File: config.mk
export PLATFORM = ihp-sg13g2
export DESIGN_NAME = multi
export DESIGN_NICKNAME = d
export VERILOG_FILES = /design/src/rtl/arf156b040e2r2w0cbbehbaa4acw_gclk_pkg.sv /design/src/rtl/arf156b040e2r2w0cbbehbaa4acw_rcb_and.sv /design/src/rtl/arf156b040e2r2w0cbbehbaa4acw_rcb_chan_ctl.sv /design/src/rtl/multi.sv
export SDC_FILE = /design/constraint.sdc
export NUM_CORES = 1
export LEC_CHECK = 0
export BUFFER_PORTS_ARGS = -buffer_cell sg13g2_buf_2
export CORE_MARGIN = 24
export CORE_UTILIZATION = 35
export DETAILED_ROUTE_END_ITERATION = 8
export PLACE_DENSITY = 0.51
export SYNTH_ARGS = -nofsm -noshare
export SYNTH_HDL_FRONTEND = slang
export SYNTH_HIERARCHICAL = 1
export SYNTH_SLANG_ARGS = --single-unit
export TNS_END_PERCENT = 20
File: constraint.sdc
create_clock -name CkGridX1N -period 3.2 [get_ports CkGridX1N]
set_input_delay 0.48 -clock CkGridX1N [delete_from_list [all_inputs] [get_ports CkGridX1N]]
set_output_delay 0.48 -clock CkGridX1N [all_outputs]
set_load 0.02 [all_outputs]
File: src/rtl/arf156b040e2r2w0cbbehbaa4acw_gclk_pkg.sv
// Shared types and constants for the multi-channel regional clock buffer.
//   rcb_state_t : per-channel gating FSM encoding
//   DEF_HYST_W  : default width of the hysteresis count
package arf156b040e2r2w0cbbehbaa4acw_gclk_pkg;

   typedef enum logic [1:0] {
      GATED = 2'b00,
      ON    = 2'b01,
      DRAIN = 2'b10
   } rcb_state_t;

   localparam int unsigned DEF_HYST_W = 6;

endpackage

File: src/rtl/arf156b040e2r2w0cbbehbaa4acw_rcb_and.sv
// Regional clock AND cell: glitch-free gated clock with LCP qualifiers.
//   ck     : grid clock
//   en     : channel enable (sampled while ck is low)
//   fd, rd : LCP bits, qualify the enable alongside en
//   ckOut  : gated regional clock, low when gated
module arf156b040e2r2w0cbbehbaa4acw_rcb_and (
   input  logic ck,
   input  logic en,
   input  logic fd,
   input  logic rd,
   output logic ckOut
);

   logic enLat;

   // Transparent while the clock is low so the enable cannot change mid-pulse.
   always_latch begin
      if (!ck) enLat <= en & fd & rd;
   end

   assign ckOut = ck & enLat;

endmodule

File: src/rtl/arf156b040e2r2w0cbbehbaa4acw_rcb_chan_ctl.sv
// Per-channel gating FSM with idle hysteresis counter.
//   clk          : grid clock
//   rst          : synchronous active-high reset
//   req          : channel request (power enable or override)
//   hystCnt      : hold-off cycles, sampled only on ON -> DRAIN
//   state        : registered FSM state
//   idle         : registered, 1 while the FSM is GATED
//   activeNext_c : combinational, 1 when the next state is not GATED
module arf156b040e2r2w0cbbehbaa4acw_rcb_chan_ctl
   import arf156b040e2r2w0cbbehbaa4acw_gclk_pkg::*;
#(
   parameter int unsigned HYST_W = DEF_HYST_W
) (
   input  logic              clk,
   input  logic              rst,
   input  logic              req,
   input  logic [HYST_W-1:0] hystCnt,
   output rcb_state_t        state,
   output logic              idle,
   output logic              activeNext_c
);

   logic [HYST_W-1:0] cnt;

   // Look-ahead of the next state for the shared popcount.
   always_comb begin
      activeNext_c = 1'b0;
      if (!rst) begin
         case (state)
            GATED:   activeNext_c = req;
            ON:      activeNext_c = req | (hystCnt != '0);
            DRAIN:   activeNext_c = req | (cnt != HYST_W'(1));
            default: activeNext_c = 1'b0;
         endcase
      end
   end

   // State, drain counter and idle flag.
   always_ff @(posedge clk) begin
      if (rst) begin
         state <= GATED;
         cnt   <= '0;
         idle  <= 1'b1;
      end else begin
         case (state)
            GATED: begin
               if (req) begin
                  state <= ON;
                  idle  <= 1'b0;
               end
            end
            ON: begin
               if (!req) begin
                  if (hystCnt == '0) begin
                     state <= GATED;
                     idle  <= 1'b1;
                  end else begin
                     state <= DRAIN;
                     cnt   <= hystCnt;
                  end
               end
            end
            DRAIN: begin
               // Request wins over expiry so the clock stays continuous.
               if (req) begin
                  state <= ON;
                  cnt   <= '0;
               end else if (cnt == HYST_W'(1)) begin
                  state <= GATED;
                  cnt   <= '0;
                  idle  <= 1'b1;
               end else begin
                  cnt <= cnt - HYST_W'(1);
               end
            end
            default: begin
               state <= GATED;
               cnt   <= '0;
               idle  <= 1'b1;
            end
         endcase
      end
   end

endmodule

File: src/rtl/multi.sv
// Multi-channel regional clock buffer with per-channel idle hysteresis.
//   CkGridX1N      : grid clock, clocks all state
//   Rst            : synchronous active-high reset
//   RPEn, RPOvrd   : per-channel power enable / force-on override
//   FscanClkUngate : scan ungate, forces every channel clock on
//   HystCnt        : hold-off cycles after a request drops (0 = immediate)
//   Fd, Rd         : per-channel LCP bits forwarded to the AND cell
//   CkRcbX1N       : gated regional clocks
//   RcbIdle        : registered, 1 per channel while GATED
//   ActiveCnt      : registered count of channels not GATED
module multi
   import arf156b040e2r2w0cbbehbaa4acw_gclk_pkg::*;
#(
   parameter int unsigned NUM_CH = 4,
   parameter int unsigned HYST_W = DEF_HYST_W,
   parameter int unsigned CNT_W  = $clog2(NUM_CH + 1)
) (
   input  logic              CkGridX1N,
   input  logic              Rst,
   input  logic [NUM_CH-1:0] RPEn,
   input  logic [NUM_CH-1:0] RPOvrd,
   input  logic              FscanClkUngate,
   input  logic [HYST_W-1:0] HystCnt,
   input  logic [NUM_CH-1:0] Fd,
   input  logic [NUM_CH-1:0] Rd,
   output logic [NUM_CH-1:0] CkRcbX1N,
   output logic [NUM_CH-1:0] RcbIdle,
   output logic [CNT_W-1:0]  ActiveCnt
);

   logic [NUM_CH-1:0] activeNext;
   logic [NUM_CH-1:0] chanEn;
   logic [CNT_W-1:0]  activeSum;

   for (genvar g = 0; g < NUM_CH; g++) begin : gChan
      rcb_state_t chState;

      arf156b040e2r2w0cbbehbaa4acw_rcb_chan_ctl #(
         .HYST_W (HYST_W)
      ) uCtl (
         .clk          (CkGridX1N),
         .rst          (Rst),
         .req          (RPEn[g] | RPOvrd[g]),
         .hystCnt      (HystCnt),
         .state        (chState),
         .idle         (RcbIdle[g]),
         .activeNext_c (activeNext[g])
      );

      // Scan bypasses the FSM without disturbing its state.
      assign chanEn[g] = (chState != GATED) | FscanClkUngate;

      arf156b040e2r2w0cbbehbaa4acw_rcb_and uAnd (
         .ck    (CkGridX1N),
         .en    (chanEn[g]),
         .fd    (Fd[g]),
         .rd    (Rd[g]),
         .ckOut (CkRcbX1N[g])
      );
   end

   // Popcount of channels that will be non-GATED after this edge.
   always_comb begin
      activeSum = '0;
      for (int i = 0; i < int'(NUM_CH); i++) begin
         activeSum = activeSum + CNT_W'(activeNext[i]);
      end
   end

   always_ff @(posedge CkGridX1N) begin
      if (Rst) ActiveCnt <= '0;
      else     ActiveCnt <= activeSum;
   end

endmodule

---- After elaboration in Yosys (flattened, before gate mapping) ----
Cells that the tools add are included.
operators by class
  reduce and logical (&&, ||, !) cells .... 22
  multiplexer cells ....................... 71
  add/subtract/negate cells ............... 7
  bitwise gates (word level) .............. 32
  eq/ne operators ......................... 44
operators by type and width
  operator                                                             count
  6-bit 2-to-1 mux                                                     13
  6-bit one-hot mux with 3 select lines                                4
  2-bit 2-to-1 mux                                                     17
  2-bit != test (second input constant)                                15
  1-bit 2-to-1 mux                                                     25
  6-bit by 1-bit == test with 1-bit output (second input constant)     4
  6-bit by 1-bit != test with 1-bit output (second input constant)     4
  1-bit one-hot mux with 3 select lines                                8
  2-bit one-hot mux with 3 select lines                                4
  3-bit AND reduction                                                  8
  6-bit by 1-bit subtractor with 6-bit output (second input constant)  4
  5-bit AND reduction                                                  4
  2-bit by 1-bit != test with 1-bit output (second input constant)     9
  1-bit OR                                                             16
  1-bit bitwise AND                                                    12
  3-bit by 1-bit != test with 1-bit output (second input constant)     4
  2-bit by 1-bit == test with 1-bit output (second input constant)     4
  2-bit == test (second input constant)                                4
  2-bit zero test                                                      4
  2-bit nonzero test                                                   4
  6-bit zero test                                                      1
  6-bit nonzero test                                                   1
  1-bit NOT                                                            4
  2-bit by 1-bit adder with 3-bit output                               1
  other kinds (2)                                                      2
word-level totals
  bits in latches ......................... 4
  flip-flop bits (word level) ............. 39
  bits of input ports ..................... 25

---- Logic depth before layout (Yosys ltp) ----
Gate-level depths: netlist of the first run.
  word-level depth ........................ 7
  depth in mapped cells ................... 8

---- By module ----
Netlist of the first run, hierarchy kept.
modules (own cells, without submodules)
  module                                                         area an instance (µm²)  sequential area each (µm²)  times used  cells an instance
  arf156b040e2r2w0cbbehbaa4acw_rcb_chan_ctl (gChan[0].uCtl ...)  1092.1                  440.9                       2           73
  arf156b040e2r2w0cbbehbaa4acw_rcb_chan_ctl (gChan[3].uCtl)      1191.8                  440.9                       1           89
  arf156b040e2r2w0cbbehbaa4acw_rcb_chan_ctl (gChan[1].uCtl)      1146.4                  440.9                       1           83
  multi                                                          377.4                   147.0                       1           23
  arf156b040e2r2w0cbbehbaa4acw_rcb_and                           58.1                    0.0                         4           4

==> metrics.txt, run 1 <==
final hold violation count 0; worst slack, placed 0.741 ns; GRT overflow 0; reg-to-reg endpoint gChan[3].uAnd/enLat; Crit. Startpoint gChan[2].uAnd/enLat; Netlist Area Pre-Place 5130 um2; CTS tree done; hold crit path type register to register; CP bufs+invs 1; leading cell type in the layout, fill and taps excluded tiehi; Worst Hold Depth 2; latest clock arrival within the worst-skew pair 0.31 ns; slowest CP cell dllrq_1; DR WL Metal4 228 um; max-fanout violation count 0; Reg2Reg Depth 2; worst path cell trace and2_1 > buf_2; CP Depth 2; # placed instances 440; register share of total power 0.606; first-pass GRT wire length 18.1 mm; Sw Share 0.219; setup ws final 0.455 ns; die width 169 um; total core area 14200 um2; initial antenna violation count 0; Site Rows 31; filler cell count 937; initial drt markers 157; Slew Limit Fails 0; Pint 969 uW; share of total power in the clock network 0.269; Initial Util 0.362; total negative slack 0 ns; worst path required time 2.72 ns; Slew HR 0.879; logic gate share of total power 0.125; PD cells 208 nW/um2; reg-to-reg startpoint gChan[3].uCtl/state[0]; area occupied by multi-input gates 2810 um2; Worst Skew 0.00780 ns; Die Span Y 169 um; Seq. cell area 2030 um2; # DRC 0; IO Port Bufs 35; 1st-pass router iterations 4; cts hold-fix bufs 0; crit start category latch; Post-Route WL 11.0 mm; Overall Global Routing Usage 0.0555; drt via density 5.95; Die ar. 28600 um2; routed vias 2733; CP max stage delay 0.23 ns; CP delay by family, top latches; area growth from synthesis to layout 16.4%; diodes inserted 0; pin count of the biggest net entering global routing 9; critical path class latch to output pin; post-CTS sizing 0; Detail Placement HPWL 8.10 mm; Metal2 WL 5.93 mm; post-synth cell types 38; top layer in use Metal4; leakage power 523 nW; unrepaired setup endpoints after global routing no; most frequent cells in the layout tiehi, dfrbpq_1, buf_2, o21ai_1, nor2_1; CP Max Fanout 1; Synthesis Warnings 11; Metal3 wire length 4.89 mm; postcts setup bufs 0; maxcap violations 0; syn avg cell area 14.4 um2; Layout Nets 480; reg2reg setup slack 1.03 ns; register bit total from synthesis 43; Crit. End Element output pin; status complete, no violations; Psw 273 uW; WL/cell 24.1 um; RD Place Congestion 0.505; final setup vio count 0; worst setup path endpoint CkRcbX1N[2]; vias in the first global route 2886; Finished Layout Cells 459; CP arrival 2.26 ns; Taps Inserted 0; Final ANT Viol Nets 0; share of layout cells above drive strength 1 0.155; synthesized instance count 357; I/O pin count 36; Tightest Pin Transition 0.303 ns; worst vdd ir 4.90 mV; Clk pin slew, worst setup/hold paths 0.05 ns
cell families after synthesis:
kind of cell / Yosys count / share of synthesized area
flip-flops: 39 / 0.372
buffers and inverters: 32 / 0.0460
XOR/XNOR: 7 / 0.0198
other: 9 / 0.0127
multiplexers: 2 / 0.00707
latches: 4 / 0.0226
AND/OR/NAND/NOR: 163 / 0.316
AO/OA/AOI/OAI: 101 / 0.203
worst min-delay path, delay by kind of cell (launching register included):
| family | cells | cell delay [ns] |
|---|---|---|
| DFF | 1 | 0.20 |
| AOI/OAI and AO/OA | 2 | 0.11 |
per-stage QoR:
stage	hold slack, ns	utilization	instance area, um2	power, mW
after floorplan	0.306	-	5380	0.873
after global placement	0.333	0.406	5750	0.932
after detailed placement	0.329	0.406	5750	0.932
after CTS	0.347	0.422	5980	1.25
after global routing	0.330	0.422	5980	1.31
final	0.341	0.422	5980	1.24
metal layers:
metal | track usage | vias to the layer above
Metal2 | 0.139 | 1232
Metal1 | - | 1456
Metal4 | 0 | 0
Metal5 | 0 | -
Metal3 | 0.0887 | 45
sequential cells by signal, indices dropped and copies added, names as in the netlist:
signal / count
ActiveCnt: 3
gChan.uAnd/enLat: 4
gChan.uCtl/cnt: 24
gChan.uCtl/idle: 4
gChan.uCtl/state: 8
layout make-up:
type                    instances  area share
clock buffers                  18      0.0389
flip-flops and latches         43       0.339
inverters                      23      0.0209
repair buffers                 54      0.0750
tie cells                      43      0.0522
multi-input cells             273       0.469
clock inverters                 5     0.00455
power groups by stage:
stage / Sequential, mW / Clock (mW) / Combinational (mW)
after floorplan: 0.765 / 0.0106 / 0.0974
after global placement: 0.761 / 0.0164 / 0.154
after global routing: 0.754 / 0.379 / 0.174
after CTS: 0.752 / 0.348 / 0.155
final: 0.753 / 0.335 / 0.155
after detailed placement: 0.762 / 0.0164 / 0.154
worst min-delay path by stage:
stage                                       to            startpoint  slack [ns]
final                     gChan[3].uCtl/cnt[3]  gChan[3].uCtl/cnt[3]        0.34
after global routing       gChan[2].uAnd/enLat                 Rd[2]        0.33
after CTS                 gChan[3].uCtl/cnt[3]  gChan[3].uCtl/cnt[3]        0.35
after detailed placement    gChan[2].uCtl/idle    gChan[2].uCtl/idle        0.33
after global placement    gChan[3].uCtl/cnt[3]  gChan[3].uCtl/cnt[3]        0.33
after floorplan           gChan[3].uCtl/cnt[3]  gChan[3].uCtl/cnt[3]        0.31
cells in the mapped netlist (all sizes together):
cell    count  area, um2
a221oi      5       72.6
nor3       20        203
xor2        2       29.0
o21ai      34        308
and4        2       29.0
mux2        2       36.3
and2        9       81.6
and3        5       63.5
nand3       3       27.2
dllrq       4        116
nand4       9       98.0
dfrbpq     39       1910
xnor2       5       72.6
nand2      15        116
nor4        9        152
nor2b      22        221
inv        23        125
a21o       10        127
buf         9        111
nand3b      2       25.4
nand2b     14        127
or4         4       58.1
nor2       31        232
a21oi      28        276
tiehi       9       65.3
a22oi      24        260
or3         6       76.2
or2        12        111
Note: power is estimated with default switching activity, not from simulation.
==> inputs of run 2 (changes only) <==
--- a/config.mk
+++ b/config.mk
@@ -5,11 +5,15 @@
 export SDC_FILE = /design/constraint.sdc
 export NUM_CORES = 1
 export LEC_CHECK = 0
+export ABC_AREA = 1
 export BUFFER_PORTS_ARGS = -buffer_cell sg13g2_buf_2
+export CELL_PAD_IN_SITES_DETAIL_PLACEMENT = 1
+export CELL_PAD_IN_SITES_GLOBAL_PLACEMENT = 1
 export CORE_MARGIN = 24
 export CORE_UTILIZATION = 35
 export DETAILED_ROUTE_END_ITERATION = 8
-export PLACE_DENSITY = 0.51
+export PLACE_DENSITY = 0.64
+export SETUP_SLACK_MARGIN = 0.3
 export SYNTH_ARGS = -nofsm -noshare
 export SYNTH_HDL_FRONTEND = slang
 export SYNTH_HIERARCHICAL = 1
==> metrics.txt, run 2 <==
maxcap violations 0 (unchanged); Clk pin slew, worst setup/hold paths 0.05 ns (about the same); GRT overflow 0 (unchanged); DR WL Metal4 170 um (-25%); Taps Inserted 0 (unchanged); Worst Skew 0.00689 ns (-0.000910 ns); Synthesis Warnings 11 (unchanged); CP arrival 2.30 ns (+0.04 ns); Psw 299 uW (+9.6%); register bit total from synthesis 43 (unchanged); Worst Hold Depth 2 (unchanged); top-count cell post-synth nand2_1; Largest Register gChan.uCtl/cnt; Post-Route WL 11.5 mm (+4.3%); WL/cell 22.2 um (-7.8%); cts hold-fix bufs 0 (unchanged); initial antenna violation count 0 (unchanged); PD cells 213 nW/um2 (+2.7%); # DRC 0 (unchanged); final setup vio count 0 (unchanged); Crit. End Element output pin; critical path class latch to output pin; Overall Global Routing Usage 0.0566 (+0.00105); Yosys top cell area share 0.363 (-0.00978); Area contributors post-synth dfrbpq_1, nand2_1, nor2_1; die width 171 um (+0.96%); reg2reg setup slack 1.03 ns (about the same); IO Port Bufs 35 (unchanged); I/O pin count 36 (unchanged); latest clock arrival within the worst-skew pair 0.31 ns (about the same); diodes inserted 0 (unchanged); total negative slack 0 ns (unchanged); worst vdd ir 5.93 mV (+21%); Metal3 wire length 5.19 mm (+6.1%); setup ws final 0.418 ns (-0.0371 ns); Slew HR 0.906 (+0.0268); post-CTS sizing 0 (unchanged); design area 6110 um2 (+2.2%); Sw Share 0.229 (+0.00987); vias in the first global route 3015 (+4.5%); Reg2Reg Depth 3 (+1); Pint 1.00 mW (+3.6%); initial drt markers 110 (-30%); Largest regs gChan.uCtl/cnt x24, gChan.uCtl/state x8; hold crit path type register to register; share of total power in the clock network 0.277 (+0.008); reg-to-reg endpoint gChan[3].uAnd/enLat; crit start category latch; drt via density 5.29 (-11%); status complete, no violations; area growth from synthesis to layout 15.8%; max-fanout violation count 0 (unchanged); unrepaired setup endpoints after global routing no; synthesized instance count 427 (+20%); hold slack final 0.297 ns (-0.0440 ns); share of layout cells above drive strength 1 0.208 (+0.0534); CP Max Fanout 1 (unchanged); most frequent cells in the layout nand2_1, nor2_1, inv_1, tiehi, buf_2; logic gate share of total power 0.134 (+0.009); Tightest Pin Transition 0.236 ns (-0.0673 ns); pin count of the biggest net entering global routing 9 (unchanged); CTS tree done; Netlist Area Pre-Place 5270 um2 (+2.7%); hold path start gChan[1].uCtl/idle; Final ANT Viol Nets 0 (unchanged); post-synth cell types 26 (-32%); ys flop type dfrbpq_1; final hold violation count 0 (unchanged); leading cell type in the layout, fill and taps excluded nand2_1; syn avg cell area 12.3 um2 (-14%); RD Place Congestion 0.489 (-3.3%); Synth top cells by count nand2_1, nor2_1, inv_1, dfrbpq_1, o21ai_1; reg-to-reg startpoint gChan[3].uCtl/state[1]; Metal2 WL 6.16 mm (+3.9%); Die Span Y 171 um (+0.96%); Die ar. 29100 um2 (+1.9%); worst slack, placed 0.735 ns (-0.00583 ns); first-pass GRT wire length 18.6 mm (+2.8%); 1st-pass router iterations 4 (unchanged); routed vias 2747 (+0.51%); Initial Util 0.367 (+0.00535); Site Rows 31 (unchanged); total core area 14300 um2 (+1.2%); postcts setup bufs 0 (unchanged); Layout Nets 540 (+13%); placed cell areas 5860 um2 (+1.9%); Hold Path End gChan[1].uCtl/idle; area leader, netlist dfrbpq_1; Slew Limit Fails 0 (unchanged); Detail Placement HPWL 8.76 mm (+8.3%); register share of total power 0.589 (-0.017); leakage power 484 nW (-7.5%); max reg flops 24 (unchanged); worst path required time 2.72 ns (about the same)
==> run 2: layout make-up <==
cell class,count,area [um2]
timing repair buffer,35,310
clock inverter,4,21.8
tie,43,312
clock buffer,23,278
fill,1109,8240
multi-input combinational,319,2840
sequential,43,2030
inverter,52,312
==> run 2: kinds of logic after synthesis <==
group | after synthesis | synth area share
flops | 39 | 0.363
latches | 4 | 0.0220
other cells | 9 | 0.0124
buf+inv | 56 | 0.0633
xor+xnor | 5 | 0.0138
simple gates | 249 | 0.406
compound gates | 65 | 0.120
==> run 2: through the flow <==
step,total power [mW],utilization,instances
after floorplan,0.904,-,461
after global placement,0.965,0.409,500
after detailed placement,0.968,0.409,500
after CTS,1.32,0.426,519
after global routing,1.38,0.426,519
final,1.30,0.426,519
==> run 2: power by group through the flow <==
stage,clock (mW),combinational (mW),sequential [mW]
after global placement,0.0163,0.173,0.776
final,0.361,0.175,0.768
after CTS,0.376,0.176,0.767
after global routing,0.407,0.200,0.770
after detailed placement,0.0163,0.175,0.777
after floorplan,0.0104,0.116,0.777
==> run 2: how the worst max path moves through the flow <==
stage / end / from / slack [ns] / depth (start not counted)
3_3_place_gp: CkRcbX1N[2] / gChan[2].uAnd/enLat / 0.75 / 3
3_5_place_dp: CkRcbX1N[0] / gChan[0].uAnd/enLat / 0.74 / 3
6_report: CkRcbX1N[0] / gChan[0].uAnd/enLat / 0.42 / 3
2_1_floorplan: CkRcbX1N[0] / gChan[0].uAnd/enLat / 0.79 / 2
4_1_cts: CkRcbX1N[0] / gChan[0].uAnd/enLat / 0.39 / 3
5_1_grt: CkRcbX1N[0] / gChan[0].uAnd/enLat / 0.33 / 3
==> run 2: per-layer routing <==
layer,up-vias,share of wire,track usage
Metal1,1537,-,-
Metal2,1192,0.53,0.139
Metal3,18,0.45,0.0919
Metal4,0,0.015,0
Metal5,-,0,0
==> run 2: worst max-delay path, stage by stage (launching register included) <==
cell     delay [ns]
dllrq_1        0.24
nand2_1        0.07
inv_1          0.04
buf_2          0.10
==> inputs of run 3 (changes only) <==
--- a/config.mk
+++ b/config.mk
@@ -9,10 +9,10 @@
 export BUFFER_PORTS_ARGS = -buffer_cell sg13g2_buf_2
 export CELL_PAD_IN_SITES_DETAIL_PLACEMENT = 1
 export CELL_PAD_IN_SITES_GLOBAL_PLACEMENT = 1
-export CORE_MARGIN = 24
+export CORE_MARGIN = 20
 export CORE_UTILIZATION = 35
 export DETAILED_ROUTE_END_ITERATION = 8
-export PLACE_DENSITY = 0.64
+export PLACE_DENSITY = 0.73
 export SETUP_SLACK_MARGIN = 0.3
 export SYNTH_ARGS = -nofsm -noshare
 export SYNTH_HDL_FRONTEND = slang
==> metrics.txt, run 3 (synthesis gave the netlist of run 2 again) <==
initial antenna violation count 0 (unchanged); hold slack final 0.301 ns (+0.00418 ns); Pint 982 uW (-2.1%); Die ar. 26500 um2 (-9.2%); maxcap violations 0 (unchanged); post-CTS sizing 0 (unchanged); WL/cell 22.3 um (+0.44%); Largest Register gChan.uCtl/cnt; total core area 14300 um2 (unchanged); area occupied by multi-input gates 2840 um2 (unchanged); worst path required time 2.72 ns (about the same); CP bufs+invs 2 (unchanged); leading cell type in the layout, fill and taps excluded nand2_1; Overall Global Routing Usage 0.0623 (+0.00568); I/O pin count 36 (unchanged); Final ANT Viol Nets 0 (unchanged); Slew Limit Fails 0 (unchanged); logic gate share of total power 0.137 (+0.003); Tightest Pin Transition 0.256 ns (+0.0200 ns); RD Place Congestion 0.490 (+0.23%); leakage power 481 nW (-0.67%); die width 163 um (-4.7%); area growth from synthesis to layout 15.6%; crit start category latch; Largest regs gChan.uCtl/cnt x24, gChan.uCtl/state x8; max reg flops 24 (unchanged); Metal2 WL 6.60 mm (+7.1%); unrepaired setup endpoints after global routing no; slowest CP cell dllrq_1; filler cell count 1109 (unchanged); # DRC 0 (unchanged); Initial Util 0.367 (unchanged); Crit. End Element output pin; Seq. cell area 2030 um2 (unchanged); CP delay by family, top latches; Clk pin slew, worst setup/hold paths 0.05 ns (about the same); Slew HR 0.898 (-0.00797); hold crit path type register to register; first-pass GRT wire length 18.4 mm (-0.70%); Post-Route WL 11.6 mm (+0.63%); latest clock arrival within the worst-skew pair 0.32 ns (about the same); Sw Share 0.239 (+0.00948); worst path cell trace nand2_1 > inv_1 > buf_2; 1st-pass router iterations 4 (unchanged); Taps Inserted 0 (unchanged); final setup vio count 0 (unchanged); pin count of the biggest net entering global routing 9 (unchanged); share of layout cells above drive strength 1 0.198 (-0.0100); critical path class latch to output pin; PD cells 212 nW/um2 (-0.75%); most frequent cells in the layout nand2_1, nor2_1, inv_1, tiehi, dfrbpq_1; Metal3 wire length 4.76 mm (-8.3%); DR WL Metal4 232 um (+36%); final hold violation count 0 (unchanged); worst vdd ir 3.84 mV (-35%); diodes inserted 0 (unchanged); CTS tree done; Psw 308 uW (+3.2%); Site Rows 31 (unchanged); routed vias 2803 (+2.0%); drt via density 5.39 (+1.8%); CP arrival 2.30 ns (about the same); GRT overflow 0 (unchanged); vias in the first global route 2914 (-3.3%); total negative slack 0 ns (unchanged); register share of total power 0.594 (+0.005); CP max stage delay 0.23 ns (about the same); Worst Skew 0.00676 ns (-0.000131 ns); Detail Placement HPWL 8.84 mm (+0.87%); status complete, no violations; Layout Utilization 0.425 (-0.000759); IO Port Bufs 35 (unchanged); CP Max Fanout 1 (unchanged); max-fanout violation count 0 (unchanged); share of total power in the clock network 0.269 (-0.008); Layout Nets 540 (unchanged); initial drt markers 127 (+15%); postcts setup bufs 0 (unchanged); Die Span Y 163 um (-4.7%); cts hold-fix bufs 0 (unchanged)
==> run 3: per-stage QoR <==
step                      std cells  setup WS (ns)  area [um2]  total power [mW]
after global placement          500          0.751        5860             0.962
after CTS                       520          0.384        6090              1.31
after global routing            520          0.343        6090              1.36
final                           520          0.417        6090              1.29
after detailed placement        500          0.743        5860             0.970
after floorplan                 461          0.786        5520             0.904
==> run 3: tightest hold or removal path, delay by kind of cell, from the launching register on <==
family / cells / cell delay (ns)
and+or+nand+nor: 2 / 0.09
DFF: 1 / 0.18
==> run 3: layout make-up <==
cell class,instances,share of cell area
sequential,43,0.333
clock buffer,19,0.0393
tie,43,0.0512
inverter,52,0.0512
clock inverter,9,0.00804
multi-input combinational,319,0.467
timing repair buffer,35,0.0509
==> run 3: power groups by stage <==
stage / clock network, mW / registers (mW) / logic [mW]
floorplan: 0.0104 / 0.777 / 0.116
global placement: 0.0163 / 0.776 / 0.170
detailed placement: 0.0163 / 0.777 / 0.176
CTS: 0.361 / 0.767 / 0.177
global route: 0.390 / 0.770 / 0.199
finish: 0.347 / 0.767 / 0.177
==> run 3: final timing paths <==
check	startpoint	slack (ns)	cells past startpoint	endpoint
max	gChan[1].uAnd/enLat	0.42	3	CkRcbX1N[1]
min	gChan[3].uCtl/idle	0.30	2	gChan[3].uCtl/idle
min reg2reg	gChan[3].uCtl/idle	0.30	2	gChan[3].uCtl/idle
max reg2reg	gChan[2].uCtl/state[0]	1.04	3	gChan[2].uAnd/enLat
==> run 3: routing by layer <==
layer	GRT usage	share of wire
Metal2	0.167	0.57
Metal3	0.0911	0.41
Metal4	0	0.020
Metal5	0	0
